**src/rtl/decisecond_stopwatch_pkg.sv**
```systemverilog
// ---------------------------------------------------------------------------
// decisecond_stopwatch_pkg
// Shared definitions for the decisecond stopwatch:
//   state_t   - stopwatch control states (IDLE, RUN, LAP, PAUSE)
//   DIGIT_W   - width of one BCD digit
//   bcdNext   - next value of a BCD digit with a programmable terminal value
// ---------------------------------------------------------------------------
package decisecond_stopwatch_pkg;

  localparam int DIGIT_W = 4;

  typedef enum logic [1:0] {
    IDLE  = 2'd0,
    RUN   = 2'd1,
    LAP   = 2'd2,
    PAUSE = 2'd3
  } state_t;

  // Next value of a BCD digit. Anything at or above the terminal value rolls
  // back to zero, so a digit can never wander into a non-BCD code.
  function automatic logic [DIGIT_W-1:0] bcdNext(
    input logic [DIGIT_W-1:0] digit,
    input logic [DIGIT_W-1:0] terminal,
    input logic               inc
  );
    logic [DIGIT_W-1:0] result;
    result = digit;
    if (inc) begin
      if (digit >= terminal) result = '0;
      else                   result = digit + 1'b1;
    end
    return result;
  endfunction

endpackage

```
**src/rtl/decisecond_stopwatch_bcd_digit_counter.sv**
```systemverilog
// ---------------------------------------------------------------------------
// bcd_digit_counter
// One BCD digit of the stopwatch count chain, counting 0..TERMINAL.
// Ports:
//   clk     - system clock
//   resetN  - asynchronous active-low reset (digit -> 0)
//   clear   - synchronous clear, wins over inc
//   inc     - advance the digit by one at the next edge
//   digit   - current digit value
//   carry   - inc while at TERMINAL; drives the next digit's inc
// ---------------------------------------------------------------------------
module bcd_digit_counter
  import decisecond_stopwatch_pkg::*;
#(
  parameter logic [DIGIT_W-1:0] TERMINAL = 4'd9
) (
  input  logic               clk,
  input  logic               resetN,
  input  logic               clear,
  input  logic               inc,
  output logic [DIGIT_W-1:0] digit,
  output logic               carry
);

  // Digit register; clear has priority so PAUSE->IDLE always lands on zero.
  always_ff @(posedge clk or negedge resetN) begin
    if (!resetN) begin
      digit <= '0;
    end else if (clear) begin
      digit <= '0;
    end else begin
      digit <= bcdNext(digit, TERMINAL, inc);
    end
  end

  assign carry = inc && (digit == TERMINAL);

endmodule

```
**src/rtl/decisecond_stopwatch.sv**
```systemverilog
// ---------------------------------------------------------------------------
// decisecond_stopwatch
// Start/stop/lap stopwatch counting tenths of seconds in BCD up to
// MAXMIN:59.9, wrapping to 0:00.0 with a sticky overflow flag.
// Ports:
//   clk          - system clock (100 MHz)
//   resetN       - asynchronous active-low reset
//   decisecond   - one-clock tick every 0.1 s
//   startStop    - debounced one-clock start/stop pulse
//   lapReset     - debounced one-clock lap/reset pulse
//   dispTenths   - displayed tenths digit
//   dispSecOnes  - displayed seconds-ones digit
//   dispSecTens  - displayed seconds-tens digit (0-5)
//   dispMin      - displayed minutes digit (0-MAXMIN)
//   running      - high in RUN or LAP
//   lapActive    - high in LAP (display frozen on the lap latch)
//   overflow     - sticky, set on wrap past MAXMIN:59.9
// ---------------------------------------------------------------------------
module decisecond_stopwatch
  import decisecond_stopwatch_pkg::*;
#(
  parameter logic [DIGIT_W-1:0] MAXMIN = 4'd9
) (
  input  logic               clk,
  input  logic               resetN,
  input  logic               decisecond,
  input  logic               startStop,
  input  logic               lapReset,
  output logic [DIGIT_W-1:0] dispTenths,
  output logic [DIGIT_W-1:0] dispSecOnes,
  output logic [DIGIT_W-1:0] dispSecTens,
  output logic [DIGIT_W-1:0] dispMin,
  output logic               running,
  output logic               lapActive,
  output logic               overflow
);

  state_t r_state;
  state_t w_nextState;
  logic   w_clear;
  logic   w_latchLap;
  logic   w_count;

  logic [DIGIT_W-1:0] w_liveTenths, w_liveSecOnes, w_liveSecTens, w_liveMin;
  logic               w_carryTenths, w_carrySecOnes, w_carrySecTens, w_wrap;
  logic [DIGIT_W-1:0] r_lapTenths, r_lapSecOnes, r_lapSecTens, r_lapMin;
  logic               r_overflow;

  // Ticks count on the pre-edge state, so a tick arriving with the stop press
  // is counted and one arriving with the start press is not.
  assign w_count = decisecond && ((r_state == RUN) || (r_state == LAP));

  always_ff @(posedge clk or negedge resetN) begin
    if (!resetN) r_state <= IDLE;
    else         r_state <= w_nextState;
  end

  // startStop is tested first in every state so it wins over a simultaneous
  // lapReset.
  always_comb begin
    w_nextState = r_state;
    w_clear     = 1'b0;
    w_latchLap  = 1'b0;
    case (r_state)
      IDLE: begin
        if (startStop) w_nextState = RUN;
      end
      RUN: begin
        if (startStop) begin
          w_nextState = PAUSE;
        end else if (lapReset) begin
          w_nextState = LAP;
          w_latchLap  = 1'b1;
        end
      end
      LAP: begin
        if (startStop)     w_nextState = PAUSE;
        else if (lapReset) w_nextState = RUN;
      end
      PAUSE: begin
        if (startStop) begin
          w_nextState = RUN;
        end else if (lapReset) begin
          w_nextState = IDLE;
          w_clear     = 1'b1;
        end
      end
      default: w_nextState = IDLE;
    endcase
  end

  bcd_digit_counter #(.TERMINAL(4'd9)) uTenths (
    .clk(clk), .resetN(resetN), .clear(w_clear), .inc(w_count),
    .digit(w_liveTenths), .carry(w_carryTenths)
  );

  bcd_digit_counter #(.TERMINAL(4'd9)) uSecOnes (
    .clk(clk), .resetN(resetN), .clear(w_clear), .inc(w_carryTenths),
    .digit(w_liveSecOnes), .carry(w_carrySecOnes)
  );

  bcd_digit_counter #(.TERMINAL(4'd5)) uSecTens (
    .clk(clk), .resetN(resetN), .clear(w_clear), .inc(w_carrySecOnes),
    .digit(w_liveSecTens), .carry(w_carrySecTens)
  );

  bcd_digit_counter #(.TERMINAL(MAXMIN)) uMin (
    .clk(clk), .resetN(resetN), .clear(w_clear), .inc(w_carrySecTens),
    .digit(w_liveMin), .carry(w_wrap)
  );

  // The lap latch captures the post-edge live count, so a tick landing on the
  // lap press is included in the frozen value.
  always_ff @(posedge clk or negedge resetN) begin
    if (!resetN) begin
      r_lapTenths  <= '0;
      r_lapSecOnes <= '0;
      r_lapSecTens <= '0;
      r_lapMin     <= '0;
    end else if (w_clear) begin
      r_lapTenths  <= '0;
      r_lapSecOnes <= '0;
      r_lapSecTens <= '0;
      r_lapMin     <= '0;
    end else if (w_latchLap) begin
      r_lapTenths  <= bcdNext(w_liveTenths,  4'd9,   w_count);
      r_lapSecOnes <= bcdNext(w_liveSecOnes, 4'd9,   w_carryTenths);
      r_lapSecTens <= bcdNext(w_liveSecTens, 4'd5,   w_carrySecOnes);
      r_lapMin     <= bcdNext(w_liveMin,     MAXMIN, w_carrySecTens);
    end
  end

  // Sticky overflow: set by the carry out of the minutes digit, dropped only
  // by reset or the PAUSE->IDLE clear (which can never coincide with a tick).
  always_ff @(posedge clk or negedge resetN) begin
    if (!resetN)     r_overflow <= 1'b0;
    else if (w_clear) r_overflow <= 1'b0;
    else if (w_wrap)  r_overflow <= 1'b1;
  end

  assign lapActive   = (r_state == LAP);
  assign running     = (r_state == RUN) || (r_state == LAP);
  assign overflow    = r_overflow;
  assign dispTenths  = lapActive ? r_lapTenths  : w_liveTenths;
  assign dispSecOnes = lapActive ? r_lapSecOnes : w_liveSecOnes;
  assign dispSecTens = lapActive ? r_lapSecTens : w_liveSecTens;
  assign dispMin     = lapActive ? r_lapMin     : w_liveMin;

endmodule

```
**config.mk**
```make
export PLATFORM = asap7
export DESIGN_NAME = decisecond_stopwatch
export DESIGN_NICKNAME = d
export VERILOG_FILES = /design/src/rtl/decisecond_stopwatch_pkg.sv /design/src/rtl/decisecond_stopwatch_bcd_digit_counter.sv /design/src/rtl/decisecond_stopwatch.sv
export SDC_FILE = /design/constraint.sdc
export NUM_CORES = 1
export LEC_CHECK = 0
export ABC_CLOCK_PERIOD_IN_PS = 565
export BUFFER_PORTS_ARGS = -buffer_cell BUFx2_ASAP7_75t_R
export CORE_MARGIN = 1
export CORE_UTILIZATION = 40
export CORNER = TC
export CTS_CLUSTER_SIZE = 24
export DETAILED_ROUTE_END_ITERATION = 6
export PLACE_DENSITY = 0.64
export RECOVER_POWER = 50
export SLEW_MARGIN = 20
export SYNTH_ARGS = -nofsm -noshare
export SYNTH_HDL_FRONTEND = slang
export SYNTH_SLANG_ARGS = --single-unit
```
**constraint.sdc**
```tcl
# times in ps, capacitances in fF
create_clock -name clk -period 565 [get_ports clk]
set_clock_uncertainty 15 [all_clocks]
set_input_delay 141.25 -clock clk [delete_from_list [all_inputs] [get_ports clk]]
set_output_delay 141.25 -clock clk [all_outputs]
set_load 2 [all_outputs]
```
**asap7_excerpts/config.mk**
```make
# From asap7/config.mk (excerpt)
# The design's config.mk overrides what is set with ?=.
export DONT_USE_CELLS          = *x1p*_ASAP7* *xp*_ASAP7*
export DONT_USE_CELLS          += SDF* ICG*
export PLACE_DENSITY ?= 0.60
export MIN_ROUTING_LAYER       ?= M2
export MIN_CLK_ROUTING_LAYER   ?= M4
export MAX_ROUTING_LAYER       ?= M7
```
**asap7_excerpts/tech.lef**
```lef
# From asap7/lef/asap7_tech_1x_201209.lef (excerpt)
LAYER M2
  TYPE ROUTING ;
  DIRECTION HORIZONTAL ;
  WIDTH 0.018 ;
  PITCH 0.045 0.036 ;
END M2
LAYER M3
  TYPE ROUTING ;
  DIRECTION VERTICAL ;
  PITCH 0.036 ;
  WIDTH 0.018 ;
END M3
LAYER M4
  TYPE ROUTING ;
  DIRECTION HORIZONTAL ;
  PITCH 0.048 ;
  WIDTH 0.024 ;
END M4
LAYER M5
  TYPE ROUTING ;
  DIRECTION VERTICAL ;
  PITCH 0.048 ;
  WIDTH 0.024 ;
END M5
LAYER M6
  TYPE ROUTING ;
  DIRECTION HORIZONTAL ;
  PITCH 0.064 ;
  WIDTH 0.032 ;
END M6
LAYER M7
  TYPE ROUTING ;
  DIRECTION VERTICAL ;
  PITCH 0.064 ;
  WIDTH 0.032 ;
  TYPE ROUTING ;
  DIRECTION VERTICAL ;
END M7
# From asap7/lef/asap7sc7p5t_28_R_1x_220121a.lef (excerpt)
SITE asap7sc7p5t
  CLASS CORE ;
  SIZE 0.054 BY 0.270 ;
END asap7sc7p5t
```
**asap7_excerpts/setRC.tcl**
```tcl
# From asap7/setRC.tcl (excerpt)
# kohm/um and fF/um, for estimates until the routed wires are extracted.
set_layer_rc -layer M2 -resistance 4.62311E-02 -capacitance 1.84542E-01
set_layer_rc -layer M3 -resistance 3.63251E-02 -capacitance 1.53955E-01
set_layer_rc -layer M4 -resistance 2.03083E-02 -capacitance 1.89434E-01
set_layer_rc -layer M5 -resistance 1.93005E-02 -capacitance 1.71593E-01
set_layer_rc -layer M6 -resistance 1.18619E-02 -capacitance 1.76146E-01
set_layer_rc -layer M7 -resistance 1.25311E-02 -capacitance 1.47030E-01
set_wire_rc -signal -resistance 3.23151E-02 -capacitance 1.73323E-01
set_wire_rc -clock -resistance 5.13971E-02 -capacitance 1.44549E-01
```
**asap7_excerpts/cells.lib**
```liberty
/* An excerpt, not the whole library; the values are those that the flow read. Cells: for some kinds
   of gate, the type with the most total area after synthesis. Some cells of the worst setup path
   after synthesis are included. Some of that path's arcs have their delay table, in full. Units and
   nominal conditions, the same in each file, are given once. Everything else is left out. */
/* asap7/lib/NLDM/asap7sc7p5t_INVBUF_RVT_TT_nldm_220122.lib.gz */
library (asap7sc7p5t_INVBUF_RVT_TT_nldm_211120) {
  delay_model : table_lookup;
  capacitive_load_unit (1,ff);
  leakage_power_unit : "1pW";
  time_unit : "1ps";
  voltage_unit : "1V";
  nom_temperature : 25;
  nom_voltage : 0.7;
  operating_conditions (PVT_0P7V_25C) {
    process : 1;
    temperature : 25;
    voltage : 0.7;
  }
  lu_table_template (delay_template_7x7_x1) {
    variable_1 : input_net_transition;
    variable_2 : total_output_net_capacitance;
  }
  cell (INVx1_ASAP7_75t_R) {
    area : 0.04374;
    pin (Y) {
      direction : output;
      function : "!A";
      timing () {
        related_pin : "A";
        timing_sense : negative_unate;
        timing_type : combinational;
        cell_fall (delay_template_7x7_x1) {
          index_1 ("5, 10, 20, 40, 80, 160, 320");
          index_2 ("0.72, 1.44, 2.88, 5.76, 11.52, 23.04, 46.08");
          values ( \
            "6.00518, 8.39622, 13.0781, 22.4237, 41.1426, 78.379, 153.031", \
            "7.71302, 10.1596, 14.8368, 24.1492, 42.761, 80.0613, 154.617", \
            "10.1061, 13.3743, 18.4017, 27.697, 46.399, 83.5346, 158.105", \
            "13.269, 17.8226, 24.5832, 35.049, 53.655, 90.7296, 165.181", \
            "17.3575, 23.7179, 33.1966, 47.1425, 68.0362, 105.158, 179.514", \
            "22.5185, 31.2389, 44.3655, 63.7283, 92.1292, 134.491, 208.906", \
            "28.6074, 40.4989, 58.5851, 85.3283, 124.678, 182.428, 267.697" \
          );
        }
      }
    }
    pin (A) {
      direction : input;
      capacitance : 0.619928;
    }
  }
}
/* asap7/lib/NLDM/asap7sc7p5t_OA_RVT_TT_nldm_211120.lib.gz */
library (asap7sc7p5t_OA_RVT_TT_nldm_211120) {
  cell (OA21x2_ASAP7_75t_R) {
    area : 0.10206;
    leakage_power () {
      value : 177.822;
    }
    pin (Y) {
      direction : output;
      function : "(A1 * B) + (A2 * B)";
    }
    pin (A1) {
      direction : input;
      capacitance : 0.554684;
    }
    pin (A2) {
      direction : input;
      capacitance : 0.584891;
    }
    pin (B) {
      direction : input;
      capacitance : 0.572654;
    }
  }
}
/* asap7/lib/NLDM/asap7sc7p5t_SEQ_RVT_TT_nldm_220123.lib */
library (asap7sc7p5t_SEQ_RVT_TT_nldm_220123) {
  lu_table_template (delay_template_7x7) {
    variable_1 : input_net_transition;
    variable_2 : total_output_net_capacitance;
  }
  cell (DFFASRHQNx1_ASAP7_75t_R) {
    area : 0.37908;
    leakage_power () {
      value : 288.555;
    }
    pin (QN) {
      direction : output;
      function : "IQN";
      timing () {
        related_pin : "CLK";
        timing_sense : non_unate;
        timing_type : rising_edge;
        cell_rise (delay_template_7x7) {
          index_1 ("5, 10, 20, 40, 80, 160, 320");
          index_2 ("0.72, 1.44, 2.88, 5.76, 11.52, 23.04, 46.08");
          values ( \
            "51.286, 56.4726, 65.0016, 79.1087, 103.387, 149.391, 240.437", \
            "53.0107, 58.1956, 66.7304, 80.8384, 105.117, 151.12, 242.151", \
            "56.3661, 61.5683, 70.0939, 84.197, 108.496, 154.343, 245.679", \
            "61.9452, 67.1315, 75.668, 89.7751, 114.05, 160.054, 251.087", \
            "69.8395, 75.034, 83.5705, 97.6775, 121.97, 167.944, 259.157", \
            "80.5917, 85.7686, 94.3048, 108.414, 132.658, 178.637, 269.669", \
            "94.6007, 99.7828, 108.309, 122.414, 146.703, 192.672, 283.54" \
          );
        }
      }
    }
    pin (CLK) {
      direction : input;
      capacitance : 0.462899;
    }
    pin (D) {
      direction : input;
      capacitance : 0.561679;
    }
    pin (RESETN) {
      direction : input;
      capacitance : 0.73979;
    }
    pin (SETN) {
      direction : input;
      capacitance : 1.07945;
    }
    ff (IQN,IQNN) {
      clear : "!SETN";
      clocked_on : "CLK";
      next_state : "!D";
      preset : "!RESETN";
    }
  }
}
/* asap7/lib/NLDM/asap7sc7p5t_SIMPLE_RVT_TT_nldm_211120.lib.gz */
library (asap7sc7p5t_SIMPLE_RVT_TT_nldm_211120) {
  lu_table_template (delay_template_7x7_x1) {
    variable_1 : input_net_transition;
    variable_2 : total_output_net_capacitance;
  }
  cell (AND3x1_ASAP7_75t_R) {
    area : 0.08748;
    leakage_power () {
      value : 100.76;
    }
    pin (Y) {
      direction : output;
      function : "(A * B * C)";
    }
    pin (A) {
      direction : input;
      capacitance : 0.589755;
    }
    pin (B) {
      direction : input;
      capacitance : 0.553015;
    }
    pin (C) {
      direction : input;
      capacitance : 0.55229;
    }
  }
  cell (NAND2x1_ASAP7_75t_R) {
    area : 0.08748;
    leakage_power () {
      value : 91.2355;
    }
    pin (Y) {
      direction : output;
      function : "(!A) + (!B)";
      timing () {
        related_pin : "B";
        timing_sense : negative_unate;
        timing_type : combinational;
        cell_rise (delay_template_7x7_x1) {
          index_1 ("5, 10, 20, 40, 80, 160, 320");
          index_2 ("0.72, 1.44, 2.88, 5.76, 11.52, 23.04, 46.08");
          values ( \
            "8.419, 11.4826, 17.3441, 28.825, 51.5979, 97.0323, 187.847", \
            "10.162, 13.1686, 19.0423, 30.5922, 53.3917, 98.8044, 189.635", \
            "13.3084, 16.7799, 22.6515, 34.1504, 57.0868, 102.469, 193.251", \
            "17.7759, 22.5123, 29.8862, 41.8162, 64.6018, 110.272, 200.694", \
            "24.1527, 30.6965, 40.686, 55.8825, 79.3889, 124.63, 215.237", \
            "33.4962, 42.2914, 56.0224, 77.1194, 108.249, 155.287, 246.146", \
            "47.5216, 58.9688, 78.0247, 106.629, 149.89, 212.137, 307.112" \
          );
        }
      }
    }
    pin (A) {
      direction : input;
      capacitance : 0.990183;
    }
    pin (B) {
      direction : input;
      capacitance : 0.990331;
    }
  }
}
```
Cells and area after synthesis, for the excerpt's cell types --
Cells by type:
- DFFASRHQNx1 | number 35, area of all instances 13.268 um^2
- OA21x2 | number 25, area of all instances 2.552 um^2
- NAND2x1 | number 26, area of all instances 2.274 um^2
- AND3x1 | number 15, area of all instances 1.312 um^2
- INVx1 | number 24, area of all instances 1.050 um^2
- other types (26) | number 104, area of all instances 11.110 um^2
- all cells | number 229, area of all instances 31.566 um^2

Cell delays on the worst setup path before layout --
Ideal clock, no wire load.
Start of the path: kind reg2out, clock arrival at the launching flip-flop 0.0 ps
Arcs:
- DFFASRHQNx1 | arc CLK -> QN, edge in and out rise -> rise, input transition 0.0 ps, load capacitance 1.20 fF, arc delay 53.0 ps
- BUFx6f | arc A -> Y, edge in and out rise -> rise, input transition 23.9 ps, load capacitance 6.81 fF, arc delay 23.9 ps
- INVx1 | arc A -> Y, edge in and out rise -> fall, input transition 14.6 ps, load capacitance 5.23 fF, arc delay 24.1 ps
- NAND2x1 | arc A -> Y, edge in and out fall -> rise, input transition 37.1 ps, load capacitance 4.47 fF, arc delay 37.4 ps
- INVx1 | arc A -> Y, edge in and out rise -> fall, input transition 49.6 ps, load capacitance 4.04 fF, arc delay 31.2 ps
- BUFx2 | arc A -> Y, edge in and out fall -> fall, input transition 36.9 ps, load capacitance 8.27 fF, arc delay 41.9 ps
- NAND2x1 | arc B -> Y, edge in and out fall -> rise, input transition 32.2 ps, load capacitance 0.57 fF, arc delay 15.2 ps
- OA21x2 | arc B -> Y, edge in and out rise -> rise, input transition 17.8 ps, load capacitance 2.00 fF, arc delay 26.2 ps
End of the path: arrival time 252.9 ps, required time 408.7 ps, path slack 155.9 ps

==> results.ini <==
[run_status]
status = completed

[place]
place_hpwl_um = 450.9
placedCellCount = 337
place.port_buffers = 23
gp_congestion = 0.5548

[floorplan]
die_y_um = 10.88
fp.coreArea_um2 = 76.52
pin_count = 24
die_area_um2 = 118.4
die-width_um = 10.88
rows = 32
start_util_pct = 41.25

[yosys]
synthCells = 229
synth_xor_area_share_pct = 1.570
synth_compound_area_share_pct = 22.17
synth_fa_ha_area_share_pct = 0
yosysTopAreaCell = DFFASRHQNx1
syn_area_per_cell_um2 = 0.1378
synth_cell_types = 31
yosysSeqAreaShare_pct = 42.03
yosys_warnings = 1
ys_ff_latch = 35
yosys-top-cells-area = DFFASRHQNx1 42%, OA21x2 8.1%, NAND2x1 7.2%
synth_top_area_share_pct = 42.03
synth_comb_area_leader = simple AND/OR/NAND/NOR gates
synthesis.area_um2 = 31.57
synthSimpleGateAreaFrac_pct = 26.37

[timing]
setup_viol = 0
final.setup.tns_ps = 0
fin_crit_ps = 529.0
hold_viol = 0
max_freq_ghz = 1.890
holdWs_ps = 41.90
finalCritPeriodShare_pct = 93.63
grt_setup_unrepaired = false
relSlewSlack_pct = 52.04
slew_violations = 0
worst_slew_pin_slew_ps = 153.5

[finish]
num-fill-cells = 423
n_antenna_cell = 0
nets = 285
area_growth_pct = 14.59
drive_gt1_share_pct = 30.96
utilization_pct = 47.28
layoutNonFillerInstCount = 345

[detailed_routing]
vias = 2306
ant_nets = 0
route.detailed.drc = 0
first_iter_violations = 54
wire_per_inst_um = 1.791
wirelength_um = 618
dr.pass1.iters = 3
viasPerCell = 6.684

[worst_setup_path]
cp-end-kind = output pin
critPathLaunchType = register
required_ps = 409
arrival_ps = 373
worstSetupPathType = register to output pin
crit_fanout = 23

[clock_tree]
cts_tree = done
insertion_delay_ps = 54
cts_max_level = 2
cts_made_buffers = 5
hold_buffers = 0
clk_path_buf_depth = 2
cts_setup_buffers = 0
cts-root-buf = BUFx2
clock_sinks = 35
path_clk_slew_ps = 33
cts.repair.resized = 0

[power_and_ir_drop]
powerDensity_nw_per_um2 = 6518
p_leak_uw = 0.02610
ir_drop_mv = 1.677

[global_route]
grt_pass1_wl_mm = 1.010
grt.overflow.total = 0
grt_pass1_vias = 2091
grt_usage_pct = 6.474
grt_max_degree = 36

[hold_path]
hold_class = register to register

[job]
cap_viol_max_count = 0

## cells in the final DEF, fill, tap and decap left out
| cell | instances |
|---|---|
| NOR2x1 | 9 |
| BUFx10 | 3 |
| OA22x2 | 1 |
| BUFx2 | 28 |
| INVx1 | 24 |
| INVx3 | 1 |
| AOI22x1 | 1 |
| AO32x1 | 2 |
| XNOR2x2 | 1 |
| AND2x2 | 12 |
| AOI21x1 | 8 |
| OR5x1 | 8 |
| NAND2x1 | 26 |
| AND3x1 | 15 |
| OAI21x1 | 2 |
| OR3x1 | 8 |
| OR4x1 | 4 |
| AO211x2 | 1 |
| OA211x2 | 11 |
| OAI22x1 | 3 |
| TIEHIx1 | 35 |
| AO21x2 | 1 |
| DFFASRHQNx1 | 35 |
| AO21x1 | 8 |
| AND5x1 | 2 |
| NAND2x2 | 1 |
| AND4x1 | 3 |
| XOR2x2 | 1 |
| XNOR2x1 | 1 |
| BUFx3 | 1 |
| OA21x2 | 25 |
## cells in the mapped netlist
master and number:
OR4x1 4, NAND2x2 1, AO211x2 1, DFFASRHQNx1 35
AND2x2 12, XNOR2x2 1, INVx3 1, AND5x2 1
TIEHIx1 1, BUFx6f 4, OAI21x1 2, OA22x2 1
AND3x1 15, AO21x1 8, NOR2x1 9, OAI22x1 3
OR3x1 8, BUFx2 10, AND4x1 3, XNOR2x1 1
XOR2x2 1, NAND2x1 26, AO32x1 2, AOI22x1 1
AO21x2 1, OA211x2 11, AND5x1 1, OA21x2 25
INVx1 24, OR5x1 8, AOI21x1 8
## cell families (layout without fill, tap and decap cells)
logic type / count (synthesis) / after routing
AND/OR/NAND/NOR: 88 / 88
AO/OA/AOI/OAI: 63 / 63
buffers and inverters: 39 / 57
flip-flops: 35 / 35
XOR/XNOR: 3 / 3
other: 1 / 35
## stage by stage
step                worst slack (ps)  instance area [um^2]  total power [uW]
floorplan                      155.9                 33.05             165.6
CTS                            34.72                 36.35             238.6
detailed placement             98.83                 35.37             182.8
finish                         35.98                 36.17             235.8
global placement               106.6                 35.37             182.4
global route                   16.75                 36.17             245.2
## worst paths after layout
kind / from / endpoint / slack [ps] / cells after the start
max: r_state[1] / dispMin[2] / 36 / 7
min: overflow / overflow / 42 / 1
max reg2reg: r_state[0] / r_lapMin[3] / 202 / 6
min reg2reg: overflow / overflow / 42 / 1
max in group asynchronous: resetN / r_state[0] / 406 / 1
min in group asynchronous: resetN / r_lapSecTens[2] / 96 / 1
## flip-flops by register name, indices dropped and copies added, names as in the netlist
name,count
r_lapSecTens,4
uSecOnes.digit,4
r_lapSecOnes,4
r_state,2
r_lapMin,4
r_lapTenths,4
uSecTens.digit,4
overflow,1
uTenths.digit,4
uMin.digit,4
## per-layer routing
layer,routed length [um],track usage [%],vias up
M7,0,0,-
M6,0,0,0
M5,14,1.875,0
M4,47,2.106,19
M3,311,12.63,124
M2,244,15.02,1300
M1,-,-,863
## report_power, final
part | switching (uW) | internal (uW) | leakage, uW
Clock | 24.9 | 31.1 | 0.00126
Sequential | 19.2 | 71.0 | 0.00540
Combinational | 45.1 | 44.5 | 0.0194
## worst max-delay path: stages, from the launching register on
cell and delay, ps:
DFFASRHQNx1 96, INVx1 49, NAND2x1 46, INVx1 15
BUFx3 42, NAND2x1 21, OA21x2 23, BUFx2 20
## cell type report
type | instances | area [um^2] | share of cell area (%)
multi-input combinational | 154 | 15.64 | 43.25
tap | 64 | 1.866 | 5.159
inverter | 25 | 1.123 | 3.104
clock buffer | 8 | 0.9769 | 2.701
sequential | 35 | 13.27 | 36.68
timing repair buffer | 24 | 1.764 | 4.877
tie | 35 | 1.531 | 4.232
No activity file was read; power rests on OpenSTA's default activity.
